### src/rtl/seg_pkg.sv
// Shared seven-segment definitions.
// Holds the active-high hex-to-segment table (bit 6 = segment a, bit 0 = g),
// the blank pattern and a lookup helper used by the digit decoder.
package seg_pkg;

  localparam logic [6:0] SEG_BLANK = 7'b0000000;

  localparam logic [6:0] SEG_HEX [16] = '{
    7'b1111110, 7'b0110000, 7'b1101101, 7'b1111001,
    7'b0110011, 7'b1011011, 7'b1011111, 7'b1110000,
    7'b1111111, 7'b1111011, 7'b1110111, 7'b0011111,
    7'b1001110, 7'b0111101, 7'b1001111, 7'b1000111
  };

  // Active-high segment pattern {a,b,c,d,e,f,g} for one hex digit.
  function automatic logic [6:0] hex_to_seg(input logic [3:0] hex);
    return SEG_HEX[hex];
  endfunction

endpackage

### src/rtl/seg_hex_decode.sv
// Combinational hex digit to seven-segment decoder (active-high output).
// Ports:
//   hex_i  4-bit hex digit
//   seg_o  segments {a,b,c,d,e,f,g}, bit 6 = a
module seg_hex_decode
  import seg_pkg::*;
(
  input  logic [3:0] hex_i,
  output logic [6:0] seg_o
);

  // Table lookup of the segment pattern.
  always_comb begin
    seg_o = hex_to_seg(hex_i);
  end

endmodule

### src/rtl/seven_seg_scan.sv
// Time-multiplexed driver for NUM_DIGITS seven-segment digits sharing one
// segment bus. A loaded value is double-buffered and only becomes visible at
// a frame boundary, so a frame never mixes old and new data. Supports per-digit
// decimal points, leading-zero blanking and per-digit blinking.
// Ports:
//   clk          system clock, rising edge
//   reset        synchronous active-high reset
//   enable       1 = scan and drive, 0 = dark with counters frozen
//   load         one-cycle strobe capturing value/dp/blink_mask
//   value        packed hex digits, digit 0 = bits [3:0]
//   dp           decimal point request per digit
//   blink_mask   1 = digit blinks
//   lz_blank     1 = suppress leading zeros
//   seg_out      segments {a..g}, bit 6 = a (registered)
//   dp_out       decimal point of the active digit (registered)
//   an_out       one-hot digit select (registered)
//   frame_start  one-cycle pulse on the cycle the digit index wraps to 0
module seven_seg_scan
  import seg_pkg::*;
#(
  parameter int NUM_DIGITS     = 4,
  parameter int REFRESH_DIV    = 50000,
  parameter int BLINK_FRAMES   = 64,
  parameter bit SEG_ACTIVE_LOW = 1'b0,
  parameter bit AN_ACTIVE_LOW  = 1'b1
)
(
  input  logic                      clk,
  input  logic                      reset,
  input  logic                      enable,
  input  logic                      load,
  input  logic [4*NUM_DIGITS-1:0]   value,
  input  logic [NUM_DIGITS-1:0]     dp,
  input  logic [NUM_DIGITS-1:0]     blink_mask,
  input  logic                      lz_blank,
  output logic [6:0]                seg_out,
  output logic                      dp_out,
  output logic [NUM_DIGITS-1:0]     an_out,
  output logic                      frame_start
);

  localparam int IDX_W = (NUM_DIGITS > 1) ? $clog2(NUM_DIGITS) : 1;
  localparam int CNT_W = $clog2(REFRESH_DIV);
  localparam int BLK_W = (BLINK_FRAMES > 1) ? $clog2(BLINK_FRAMES) : 1;

  localparam logic [CNT_W-1:0] CNT_LAST = CNT_W'(REFRESH_DIV - 1);
  localparam logic [IDX_W-1:0] IDX_LAST = IDX_W'(NUM_DIGITS - 1);
  localparam logic [BLK_W-1:0] BLK_LAST = BLK_W'(BLINK_FRAMES - 1);

  // Pin-level "off" levels after polarity is applied.
  localparam logic [6:0]            SEG_OFF = SEG_BLANK ^ {7{SEG_ACTIVE_LOW}};
  localparam logic                  DP_OFF  = SEG_ACTIVE_LOW;
  localparam logic [NUM_DIGITS-1:0] AN_OFF  = {NUM_DIGITS{AN_ACTIVE_LOW}};

  // Scan state
  logic [CNT_W-1:0] cnt_q, cnt_d;
  logic [IDX_W-1:0] idx_q, idx_d;
  logic [BLK_W-1:0] blk_cnt_q, blk_cnt_d;
  logic             blk_phase_q, blk_phase_d;

  // Pending and display buffers
  logic [4*NUM_DIGITS-1:0] pend_val_q, pend_val_d;
  logic [NUM_DIGITS-1:0]   pend_dp_q, pend_dp_d;
  logic [NUM_DIGITS-1:0]   pend_blink_q, pend_blink_d;
  logic                    pend_valid_q, pend_valid_d;
  logic [4*NUM_DIGITS-1:0] disp_val_q, disp_val_d;
  logic [NUM_DIGITS-1:0]   disp_dp_q, disp_dp_d;
  logic [NUM_DIGITS-1:0]   disp_blink_q, disp_blink_d;

  // Registered outputs
  logic [6:0]            seg_q, seg_d;
  logic                  dp_q, dp_d;
  logic [NUM_DIGITS-1:0] an_q, an_d;
  logic                  frame_start_q, frame_start_d;

  // Combinational helpers
  logic                  tick_s;
  logic                  wrap_s;
  logic                  zero_above_s;
  logic [NUM_DIGITS-1:0] lz_mask_s;
  logic [NUM_DIGITS-1:0] an_sel_s;
  logic [3:0]            cur_hex_s;
  logic                  cur_dp_s;
  logic                  cur_blink_s;
  logic                  cur_lz_s;
  logic [6:0]            dec_seg_s;

  assign tick_s = enable && (cnt_q == CNT_LAST);
  assign wrap_s = tick_s && (idx_q == IDX_LAST);

  // Refresh counter, digit index and blink phase next-state.
  always_comb begin
    cnt_d       = cnt_q;
    idx_d       = idx_q;
    blk_cnt_d   = blk_cnt_q;
    blk_phase_d = blk_phase_q;
    if (tick_s) begin
      cnt_d = '0;
      if (wrap_s) begin
        idx_d = '0;
      end else begin
        idx_d = idx_q + IDX_W'(1);
      end
    end else if (enable) begin
      cnt_d = cnt_q + CNT_W'(1);
    end else begin
      cnt_d = cnt_q;
    end
    if (wrap_s) begin
      if (blk_cnt_q == BLK_LAST) begin
        blk_cnt_d   = '0;
        blk_phase_d = ~blk_phase_q;
      end else begin
        blk_cnt_d = blk_cnt_q + BLK_W'(1);
      end
    end else begin
      blk_cnt_d = blk_cnt_q;
    end
  end

  // Double buffer: a load coinciding with a frame boundary bypasses pending.
  always_comb begin
    pend_val_d   = pend_val_q;
    pend_dp_d    = pend_dp_q;
    pend_blink_d = pend_blink_q;
    pend_valid_d = pend_valid_q;
    disp_val_d   = disp_val_q;
    disp_dp_d    = disp_dp_q;
    disp_blink_d = disp_blink_q;
    if (load && wrap_s) begin
      disp_val_d   = value;
      disp_dp_d    = dp;
      disp_blink_d = blink_mask;
      pend_valid_d = 1'b0;
    end else if (load) begin
      pend_val_d   = value;
      pend_dp_d    = dp;
      pend_blink_d = blink_mask;
      pend_valid_d = 1'b1;
    end else if (wrap_s && pend_valid_q) begin
      disp_val_d   = pend_val_q;
      disp_dp_d    = pend_dp_q;
      disp_blink_d = pend_blink_q;
      pend_valid_d = 1'b0;
    end else begin
      pend_valid_d = pend_valid_q;
    end
  end

  // Leading-zero mask: walk down from the top digit while everything seen is zero.
  always_comb begin
    zero_above_s = 1'b1;
    lz_mask_s    = '0;
    for (int i = NUM_DIGITS - 1; i >= 0; i--) begin
      zero_above_s = zero_above_s && (disp_val_q[4*i +: 4] == 4'h0);
      lz_mask_s[i] = lz_blank && zero_above_s && (i != 0);
    end
  end

  // Select the fields of the digit currently being scanned.
  always_comb begin
    cur_hex_s   = 4'h0;
    cur_dp_s    = 1'b0;
    cur_blink_s = 1'b0;
    cur_lz_s    = 1'b0;
    an_sel_s    = '0;
    for (int i = 0; i < NUM_DIGITS; i++) begin
      if (idx_q == IDX_W'(i)) begin
        cur_hex_s   = disp_val_q[4*i +: 4];
        cur_dp_s    = disp_dp_q[i];
        cur_blink_s = disp_blink_q[i];
        cur_lz_s    = lz_mask_s[i];
        an_sel_s[i] = 1'b1;
      end else begin
        an_sel_s[i] = 1'b0;
      end
    end
  end

  seg_hex_decode u_dec (
    .hex_i (cur_hex_s),
    .seg_o (dec_seg_s)
  );

  // Output next-state. A zero-blanked digit still lights its select line
  // when its decimal point is requested, with the segments left blank.
  always_comb begin
    seg_d         = SEG_OFF;
    dp_d          = DP_OFF;
    an_d          = AN_OFF;
    frame_start_d = wrap_s;
    if (!enable || (cur_blink_s && blk_phase_q)) begin
      seg_d = SEG_OFF;
      dp_d  = DP_OFF;
      an_d  = AN_OFF;
    end else if (cur_lz_s) begin
      seg_d = SEG_OFF;
      dp_d  = cur_dp_s ^ SEG_ACTIVE_LOW;
      an_d  = cur_dp_s ? (an_sel_s ^ AN_OFF) : AN_OFF;
    end else begin
      seg_d = dec_seg_s ^ {7{SEG_ACTIVE_LOW}};
      dp_d  = cur_dp_s ^ SEG_ACTIVE_LOW;
      an_d  = an_sel_s ^ AN_OFF;
    end
  end

  // Scan state registers.
  always_ff @(posedge clk) begin
    if (reset) begin
      cnt_q       <= '0;
      idx_q       <= '0;
      blk_cnt_q   <= '0;
      blk_phase_q <= 1'b0;
    end else begin
      cnt_q       <= cnt_d;
      idx_q       <= idx_d;
      blk_cnt_q   <= blk_cnt_d;
      blk_phase_q <= blk_phase_d;
    end
  end

  // Pending and display buffer registers.
  always_ff @(posedge clk) begin
    if (reset) begin
      pend_val_q   <= '0;
      pend_dp_q    <= '0;
      pend_blink_q <= '0;
      pend_valid_q <= 1'b0;
      disp_val_q   <= '0;
      disp_dp_q    <= '0;
      disp_blink_q <= '0;
    end else begin
      pend_val_q   <= pend_val_d;
      pend_dp_q    <= pend_dp_d;
      pend_blink_q <= pend_blink_d;
      pend_valid_q <= pend_valid_d;
      disp_val_q   <= disp_val_d;
      disp_dp_q    <= disp_dp_d;
      disp_blink_q <= disp_blink_d;
    end
  end

  // Output registers.
  always_ff @(posedge clk) begin
    if (reset) begin
      seg_q         <= SEG_OFF;
      dp_q          <= DP_OFF;
      an_q          <= AN_OFF;
      frame_start_q <= 1'b0;
    end else begin
      seg_q         <= seg_d;
      dp_q          <= dp_d;
      an_q          <= an_d;
      frame_start_q <= frame_start_d;
    end
  end

  assign seg_out     = seg_q;
  assign dp_out      = dp_q;
  assign an_out      = an_q;
  assign frame_start = frame_start_q;

endmodule

### config.mk
export PLATFORM = ihp-sg13g2
export DESIGN_NAME = seven_seg_scan
export DESIGN_NICKNAME = d
export VERILOG_FILES = /design/src/rtl/seg_pkg.sv /design/src/rtl/seg_hex_decode.sv /design/src/rtl/seven_seg_scan.sv
export SDC_FILE = /design/constraint.sdc
export NUM_CORES = 1
export LEC_CHECK = 0
export ABC_AREA = 1
export BUFFER_PORTS_ARGS = -buffer_cell sg13g2_buf_2
export CAP_MARGIN = 20
export CORE_UTILIZATION = 53
export CTS_CLUSTER_SIZE = 5
export DETAILED_ROUTE_END_ITERATION = 8
export PLACE_DENSITY = 0.85
export SETUP_SLACK_MARGIN = 0.15
export SLEW_MARGIN = 30
export SYNTH_ARGS = -nofsm -noshare
export SYNTH_HDL_FRONTEND = slang
export SYNTH_SLANG_ARGS = --single-unit
### constraint.sdc
create_clock -name clk -period 1.5 [get_ports clk]
set_input_delay 0.3 -clock clk [delete_from_list [all_inputs] [get_ports clk]]
set_output_delay 0.3 -clock clk [all_outputs]
set_load 0.005 [all_outputs]
==> flow_summary.json, run 1 <==
{
  "dieArea_sq_mm": 0.0244,
  "placed_cell_area_sq_mm": 0.00926,
  "final_core_util_pct": 73.1,
  "core_area_sq_mm": 0.0142,
  "num_rows": 31,
  "dr_wl_metal3_mm": 6.40,
  "diodes": 0,
  "grt_pass1_vias": 3932,
  "violations": "fanout limit",
  "hold_viol_final": 0,
  "slew_headroom_pct": 88.9,
  "start_util_pct": 55.0,
  "port_buffers": 41,
  "stdcell_area_sq_mm": 0.0104,
  "tightest_slew_ns": 0.278,
  "fmax_mhz": 672,
  "worstPathRequired_ns": 1.72,
  "clk_latency_ns": 0.35,
  "total_power_mw": 4.86,
  "htreeDepth": 4,
  "p_leak_nw": 315,
  "final_cell_mix": "tiehi, o21ai_1, dfrbpq_1",
  "ys_seq_area_share_pct": 54.7,
  "die-height_um": 156,
  "yosysWarnings": 1,
  "path_common_cell": "nor3_2",
  "drt-metal2-wl_mm": 8.87,
  "drcViolationCount": 0,
  "ant_nets": 0,
  "final_common_cell": "tiehi",
  "drtPass1Iterations": 5,
  "top_layer_used": "Metal4",
  "gp_congestion": 0.487,
  "syn_area_sq_mm": 0.00779,
  "ir_worst_vdd_mv": 5.21,
  "skew_ns": 0.00559,
  "area_growth_pct": 32.9,
  "io_pins": 42,
  "critical_path_arrival_ns": 1.70,
  "tritoncts": "done",
  "clk_pin_slew_ns": 0.04,
  "cts_buffers": 17,
  "pre_cts_ws_ns": -0.0876,
  "cp-start-kind": "flop",
  "status": "finished with violations",
  "synth-seq-cells": 87,
  "avgRoutedWirePerCell_um": 22.6,
  "nWellTaps": 0,
  "cts_root_buf": "buf_4",
  "crit_type": "flop to flop",
  "syn_inst": 504,
  "final_cells": 728,
  "finalMaxSlewViolations": 0,
  "grtUsageTotal_pct": 8.68,
  "worstPathMaxFanout": 3,
  "synthDistinctLibCells": 28,
  "cts.path.max_buffers": 2,
  "dp_hpwl_mm": 11.3,
  "hp-class": "primary input to flop",
  "synth-main-ff-cell": "dfrbpq_1",
  "drv_fanout": 1,
  "cap_violations": 0,
  "rsz0062_at_grt": "yes",
  "avgSynthCellArea_sq_um": 15.5,
  "power_density_mw_per_mm2": 469,
  "grt_pass1_wl_mm": 24.3,
  "wl_metal4_mm": 1.17,
  "setup_viol": 0,
  "cp_slowest_cell": "nand4_1",
  "fin_tns_setup_ns": 0,
  "drt_iter0_drc": 399,
  "period_minus_slack_ns": 1.49,
  "max_stage_delay_ns": 0.22,
  "cp.buffers_inverters": 2,
  "crit_chain": "nand2_2 > nor3_2 > nand4_1 > nor3_2 > nand3_1 > buf_1 > buf_2 > nor3_2 > nor2_1 > nor3_2",
  "critPathTopFamily": "simple AND/OR/NAND/NOR gates",
  "antenna_found_initial": 0,
  "cts.sinks": 87,
  "fin_nets": 750,
  "final_layout_size_suffix_gt1_share_pct": 20.2,
  "setup_ws_ns": 0.0123,
  "placed_cells": 662,
  "dr_total_vias": 4213,
  "grt_max_degree": 17,
  "fin_crit_sh_pct": 99.2,
  "timing.hold.ws_ns": 0.126,
  "cts_hold_buf": 0,
  "cp-end-kind": "flop",
  "grt_overflow": 0,
  "routed_wl_mm": 16.4,
  "viasPerCell": 5.79,
  "die_w_um": 156
}
sequential cells by signal, indices dropped and copies added (netlist names):
register	flops
dp_out	1
frame_start	1
disp_dp_q	4
pend_val_q	16
blk_cnt_q	6
idx_q	2
disp_blink_q	4
cnt_q	16
pend_valid_q	1
blk_phase_q	1
pend_dp_q	4
seg_out	7
an_out	4
disp_val_q	16
pend_blink_q	4
path summary, 6_finish.rpt:
path | startpoint | endpoint | slack, ns | cells past startpoint
hold / removal | reset | frame_start$_SDFF_PP0_ | 0.13 | 2
setup / recovery | cnt_q[0]$_SDFFE_PP0P_ | cnt_q[13]$_SDFFE_PP0P_ | 0.01 | 10
setup reg to reg | cnt_q[0]$_SDFFE_PP0P_ | cnt_q[13]$_SDFFE_PP0P_ | 0.01 | 10
hold reg to reg | pend_val_q[3]$_SDFFE_PP0P_ | pend_val_q[3]$_SDFFE_PP0P_ | 0.29 | 2
cell usage after synthesis (7+ instances only):
cell,instances,area share [%]
a21oi_1,63,7.3
o21ai_1,79,9.2
nor4_1,7,0.98
nand2b_1,30,3.5
dfrbpq_1,87,55
inv_1,66,4.6
nand2_1,26,2.4
a22oi_1,8,1.1
buf_2,9,1.0
nor2_1,41,3.8
buf_1,17,1.6
nor3_1,29,3.4
cells by family after synthesis:
family	Yosys count	synth area share, %
flops	87	54.7
compound gates	158	19.1
buf+inv	94	7.57
other cells	1	0.0931
xor+xnor	3	0.559
simple gates	161	18.0
metal layers:
layer | global-route usage, % | vias up
Metal1 | - | 2113
Metal2 | 23.4 | 1897
Metal3 | 12.3 | 203
Metal4 | 0.280 | 0
Metal5 | 0 | -
worst register-to-register path: stages (launching register included):
cell	delay (ns)
dfrbpq_2	0.20
nand2_2	0.09
nor3_2	0.13
nand4_1	0.22
nor3_2	0.13
nand3_1	0.18
buf_1	0.11
buf_2	0.09
nor3_2	0.08
nor2_1	0.06
nor3_2	0.07
final cells by class:
type	instances	area [sq um]
tie cells	87	631
clock inverters	9	49.0
multi-input cells	322	3120
flip-flops and latches	87	4280
inverters	67	414
repair buffers	139	1470
clock buffers	17	392
fillers	590	3810
power breakdown:
part / internal (mW) / switching (mW) / total, mW
clock: 0.824 / 0.612 / 1.44
combinational: 0.0868 / 0.133 / 0.219
sequential: 3.19 / 0.0178 / 3.20
repair_timing:
action | 4_1_cts | 5_1_grt
gates resized for setup | 27 | 39
setup endpoints to repair | 59 | 76
pin swaps | 7 | 12
setup buffers | 18 | 22
Note: power is estimated with default switching activity, not from simulation.
==> run 2: changes to the inputs <==
Settings changed: CORE_UTILIZATION 53 to 54, CTS_BUF_LIST from default to sg13g2_buf_4 sg13g2_buf_8, PLACE_DENSITY 0.85 to default, PLACE_DENSITY_LB_ADDON from default to 0.2.
==> run 2 against run 1 <==
  * The run still ends with fanout limit unresolved
  * Core utilization increased by 0.73 points
  * Largest cell class unchanged
  * Largest power group unchanged
  * Worst hold slack improved by 0.031 ns
  * Setup slack improved by 0.13 ns
  * Combinational power about the same
  * Routed wire length decreased by 11%
  * Clock skew decreased by 0.0015 ns
  * Global-route usage decreased by 0.38 points
  * Critical path depth decreased by 2
  * Non-clock buffer count decreased by 8
  * Register-to-register slack improved by 0.13 ns
==> flow_summary.json, run 2 (same netlist as run 1, synthesis figures left out) <==
{
  "routed_wl_mm": 14.6,
  "clk_pin_slew_ns": 0.04,
  "drtPass1Iterations": 4,
  "area_growth_pct": 32.7,
  "clk_latency_ns": 0.33,
  "period_minus_slack_ns": 1.36,
  "final_cells": 720,
  "final_layout_size_suffix_gt1_share_pct": 21.1,
  "skew_ns": 0.00407,
  "setup_ws_ns": 0.138,
  "dieArea_sq_mm": 0.0241,
  "switching_share_pct": 15.4,
  "fin_tns_setup_ns": 0,
  "rr_worst_depth": 8,
  "cp-start-kind": "flop",
  "grtUsageTotal_pct": 8.30,
  "clockPowerShare_pct": 29.3,
  "gp_congestion": 0.476,
  "n_fill_cell": 624,
  "placed_cells": 667,
  "die_w_um": 155,
  "worstPathRequired_ns": 1.71,
  "worstPathMaxFanout": 7,
  "cts.sinks": 87,
  "port_buffers": 41,
  "crit_type": "flop to flop",
  "drv_fanout": 1,
  "io_pins": 42,
  "rsz0062_at_grt": "yes",
  "crit_chain": "nand2b_2 > nor3_1 > nand4_1 > nor4_2 > buf_8 > buf_16 > o21ai_1 > a21oi_1",
  "whs_endpoint": "cnt_q[2]$_SDFFE_PP0P_",
  "viasPerCell": 5.47,
  "power_density_mw_per_mm2": 468,
  "violations": "fanout limit",
  "grt_pass1_vias": 3938,
  "final_core_util_pct": 73.8,
  "fin_crit_sh_pct": 90.8,
  "cts_root_buf": "buf_4",
  "cp-end-kind": "flop",
  "cap_violations": 0,
  "cp.buffers_inverters": 2,
  "critPathTopFamily": "simple AND/OR/NAND/NOR gates",
  "finalMaxSlewViolations": 0,
  "p_leak_nw": 300,
  "dp_hpwl_mm": 10.9,
  "slew_headroom_pct": 91.3,
  "drcViolationCount": 0,
  "htreeDepth": 4,
  "nWellTaps": 0,
  "comb_power_share_pct": 4.5,
  "fin_nets": 742,
  "p_int_mw": 4.09,
  "seqCellArea_sq_mm": 0.00429,
  "max_stage_delay_ns": 0.22,
  "drt_iter0_drc": 227,
  "tritoncts": "done",
  "final_cell_mix": "tiehi, o21ai_1, dfrbpq_1",
  "stdcell_area_sq_mm": 0.0103,
  "status": "finished with violations",
  "diodes": 0,
  "multi_input_area_sq_mm": 0.00309,
  "ir_worst_vdd_mv": 14.2,
  "critical_path_arrival_ns": 1.57,
  "crit_path_start": "cnt_q[5]$_SDFFE_PP0P_",
  "r2r_end": "disp_val_q[14]$_SDFFE_PP0P_",
  "dr_total_vias": 3939,
  "antenna_found_initial": 0,
  "placed_cell_area_sq_mm": 0.00922,
  "grt_pass1_wl_mm": 23.2,
  "fmax_mhz": 734,
  "grt_overflow": 0,
  "hold_depth": 2,
  "pre_cts_ws_ns": -0.0419,
  "avgRoutedWirePerCell_um": 20.3,
  "hp-class": "primary input to flop",
  "grt_max_degree": 17,
  "p_seq_share_pct": 66.2,
  "ant_nets": 0,
  "core_area_sq_mm": 0.0140,
  "cts.path.max_buffers": 2,
  "top_regs": "cnt_q (16), disp_val_q (16), pend_val_q (16)",
  "start_util_pct": 55.6,
  "min-delay-start": "reset",
  "cp_slowest_cell": "nand4_1",
  "cts_buffers": 17,
  "num_rows": 31,
  "cts_hold_buf": 0,
  "crit-reg2reg-launch": "cnt_q[5]$_SDFFE_PP0P_",
  "r2r_slack_ns": 0.14,
  "die-height_um": 155,
  "final_common_cell": "tiehi",
  "setup_viol": 0,
  "hold_viol_final": 0,
  "p_sw_mw": 0.744,
  "tightest_slew_ns": 0.218
}
## run 2: stage by stage
step           total power [mW]  hold slack (ns)
2_1_floorplan              3.35            0.268
3_3_place_gp               3.43            0.276
3_5_place_dp               3.44            0.283
4_1_cts                    4.85            0.137
5_1_grt                    4.98            0.145
6_report                   4.84            0.157
## run 2: per-layer routing
metal	share of wire, %	GRT usage, %	routed length, um
Metal2	55	21.8	8080
Metal3	42	12.4	6070
Metal4	3.2	0.114	469
Metal5	0	0	0
## run 2: power groups by stage
stage	sequential, mW	clock, mW	combinational (mW)
final	3.20	1.42	0.218
after global routing	3.21	1.53	0.247
after CTS	3.20	1.45	0.207
after detailed placement	3.23	0	0.206
after global placement	3.23	0	0.198
after floorplan	3.23	0	0.123
## run 2: repair_timing
action,CTS,global route
endpoints found under the hold margin,0,0
pin swaps,2,18
endpoints found under the setup margin,53,72
gates resized for setup,18,63
setup buffers,5,22
## run 2: how the worst max path moves through the flow
stage,end,slack (ns),cells past startpoint
final,disp_val_q[14]$_SDFFE_PP0P_,0.14,8
after detailed placement,pend_val_q[2]$_SDFFE_PP0P_,-0.04,13
after global routing,pend_val_q[2]$_SDFFE_PP0P_,0.03,13
after floorplan,cnt_q[15]$_SDFFE_PP0P_,0.1,9
after CTS,seg_out[4]$_SDFF_PP0_,0.14,9
after global placement,pend_val_q[0]$_SDFFE_PP0P_,0.001,13
## run 2: layout make-up
cell class,instances,share of cell area (%)
clock buffers,17,3.79
clock inverters,9,0.474
inverters,67,4.00
multi-input cells,322,29.9
flip-flops and latches,87,41.5
tie cells,87,6.11
repair buffers,131,14.3
==> run 3: changes to the inputs <==
Settings changed: CORE_MARGIN from default to 35.
==> run 3 against run 2 <==
  * The flow still finishes with violations (fanout limit)
  * Via count about the same
  * Die area increased by 50%
  * Fmax shrank 6.5%
  * Critical path type unchanged
==> flow_summary.json, run 3 (same netlist as run 1, synthesis figures left out) <==
{
  "violations": "fanout limit",
  "viasPerCell": 5.51,
  "setup_viol": 0,
  "dp_hpwl_mm": 11.3,
  "antenna_found_initial": 0,
  "cp-end-kind": "flop",
  "io_pins": 42,
  "finalMaxSlewViolations": 0,
  "tightest_slew_ns": 0.234,
  "diodes": 0,
  "rsz0062_at_grt": "yes",
  "critical_path_arrival_ns": 1.66,
  "final_cell_mix": "tiehi, o21ai_1, dfrbpq_1",
  "cts.sinks": 87,
  "cts.path.max_buffers": 2,
  "final_cells": 715,
  "cts_hold_buf": 0,
  "power_density_mw_per_mm2": 472,
  "routed_wl_mm": 15.4,
  "tritoncts": "done",
  "cts_root_buf": "buf_4",
  "drv_fanout": 1,
  "dieArea_sq_mm": 0.0361,
  "drtPass1Iterations": 4,
  "gp_congestion": 0.495,
  "cts_buffers": 17,
  "ir_worst_vdd_mv": 5.35,
  "fmax_mhz": 687,
  "final_layout_size_suffix_gt1_share_pct": 21.1,
  "drcViolationCount": 0,
  "drt-metal2-wl_mm": 8.13,
  "crit_type": "flop to flop",
  "avgRoutedWirePerCell_um": 21.6,
  "num_rows": 31,
  "top_regs": "cnt_q (16), disp_val_q (16), pend_val_q (16)",
  "grt_pass1_wl_mm": 23.1,
  "start_util_pct": 55.4,
  "rr_worst_depth": 10,
  "period_minus_slack_ns": 1.46,
  "hp-class": "primary input to flop",
  "drt_iter0_drc": 171,
  "wl_metal4_um": 664,
  "port_buffers": 41,
  "hold_viol_final": 0,
  "fin_crit_sh_pct": 97.1,
  "cp-start-kind": "flop",
  "placed_cells": 663,
  "status": "finished with violations",
  "worstPathRequired_ns": 1.71,
  "ant_nets": 0,
  "skew_ns": 0.00466,
  "dr_wl_metal3_mm": 6.64,
  "worstPathMaxFanout": 8,
  "n_fill_cell": 630,
  "cap_violations": 0,
  "clk_latency_ns": 0.34,
  "core_area_sq_mm": 0.0141,
  "htreeDepth": 4,
  "final_common_cell": "tiehi",
  "grtUsageTotal_pct": 5.42,
  "grt_max_degree": 17,
  "hold_depth": 2,
  "slew_headroom_pct": 90.7,
  "clk_pin_slew_ns": 0.04,
  "dr_total_vias": 3937,
  "grt_overflow": 0,
  "die-height_um": 190,
  "area_growth_pct": 32.2,
  "die_w_um": 190,
  "nWellTaps": 0,
  "fin_nets": 737,
  "total_power_mw": 4.87,
  "p_leak_nw": 305,
  "grt_pass1_vias": 3797
}
-- run 3: stage by stage --
step           instance area [sq um]  setup WS (ns)  TNS [ns]  hold slack, ns  util, %
2_1_floorplan                   8440         0.0955         0           0.268        -
3_3_place_gp                    9280        0.00287         0           0.276     66.0
3_5_place_dp                    9280        -0.0427    -0.609           0.280     66.0
4_1_cts                         9950          0.103         0           0.145     70.7
5_1_grt                        10300        -0.0740    -0.874           0.139     73.3
6_report                       10300         0.0440         0           0.166     73.3
-- run 3: routing by layer --
metal	up-vias	part of all wire, %	GRT usage (%)
Metal5	-	0	0
Metal4	0	4.3	0.108
Metal3	119	43	8.73
Metal2	1728	53	13.3
Metal1	2090	-	-
-- run 3: what timing repair did --
action                     in CTS  in global routing
resized for setup              28                 43
setup endpoints to repair      53                 65
setup buffers                  14                 12
pin swaps                       7                 17
-- run 3: area by class of cell --
class | count | area [sq um] | share of cell area (%)
clock buffer | 17 | 392 | 3.80
clock inverter | 9 | 49.0 | 0.476
inverter | 67 | 410 | 3.98
multi-input combinational | 322 | 3090 | 30.0
sequential | 87 | 4280 | 41.6
tie | 87 | 631 | 6.13
timing repair buffer | 126 | 1450 | 14.0
-- run 3: worst paths after layout --
kind / slack [ns] / startpoint / to
min reg2reg: 0.29 / pend_blink_q[2]$_SDFFE_PP0P_ / pend_blink_q[2]$_SDFFE_PP0P_
max reg2reg: 0.04 / cnt_q[5]$_SDFFE_PP0P_ / disp_val_q[0]$_SDFFE_PP0P_
max: 0.04 / cnt_q[5]$_SDFFE_PP0P_ / disp_val_q[0]$_SDFFE_PP0P_
min: 0.17 / reset / pend_valid_q$_SDFFE_PP0P_
-- run 3: where the power goes --
part           switching [mW]  internal (mW)
clock                   0.609          0.822
sequential             0.0174           3.19
combinational           0.133         0.0984
total                   0.759           4.11
-- run 3: critical path: stages, from the launching register on --
cell and delay, ns:
dfrbpq_1 0.19, nand2b_2 0.14, nor4_1 0.18, nand3_1 0.17
nor2_2 0.10, nand2_2 0.07, a21oi_2 0.12, buf_8 0.13
buf_16 0.08, o21ai_1 0.07, a21oi_1 0.08
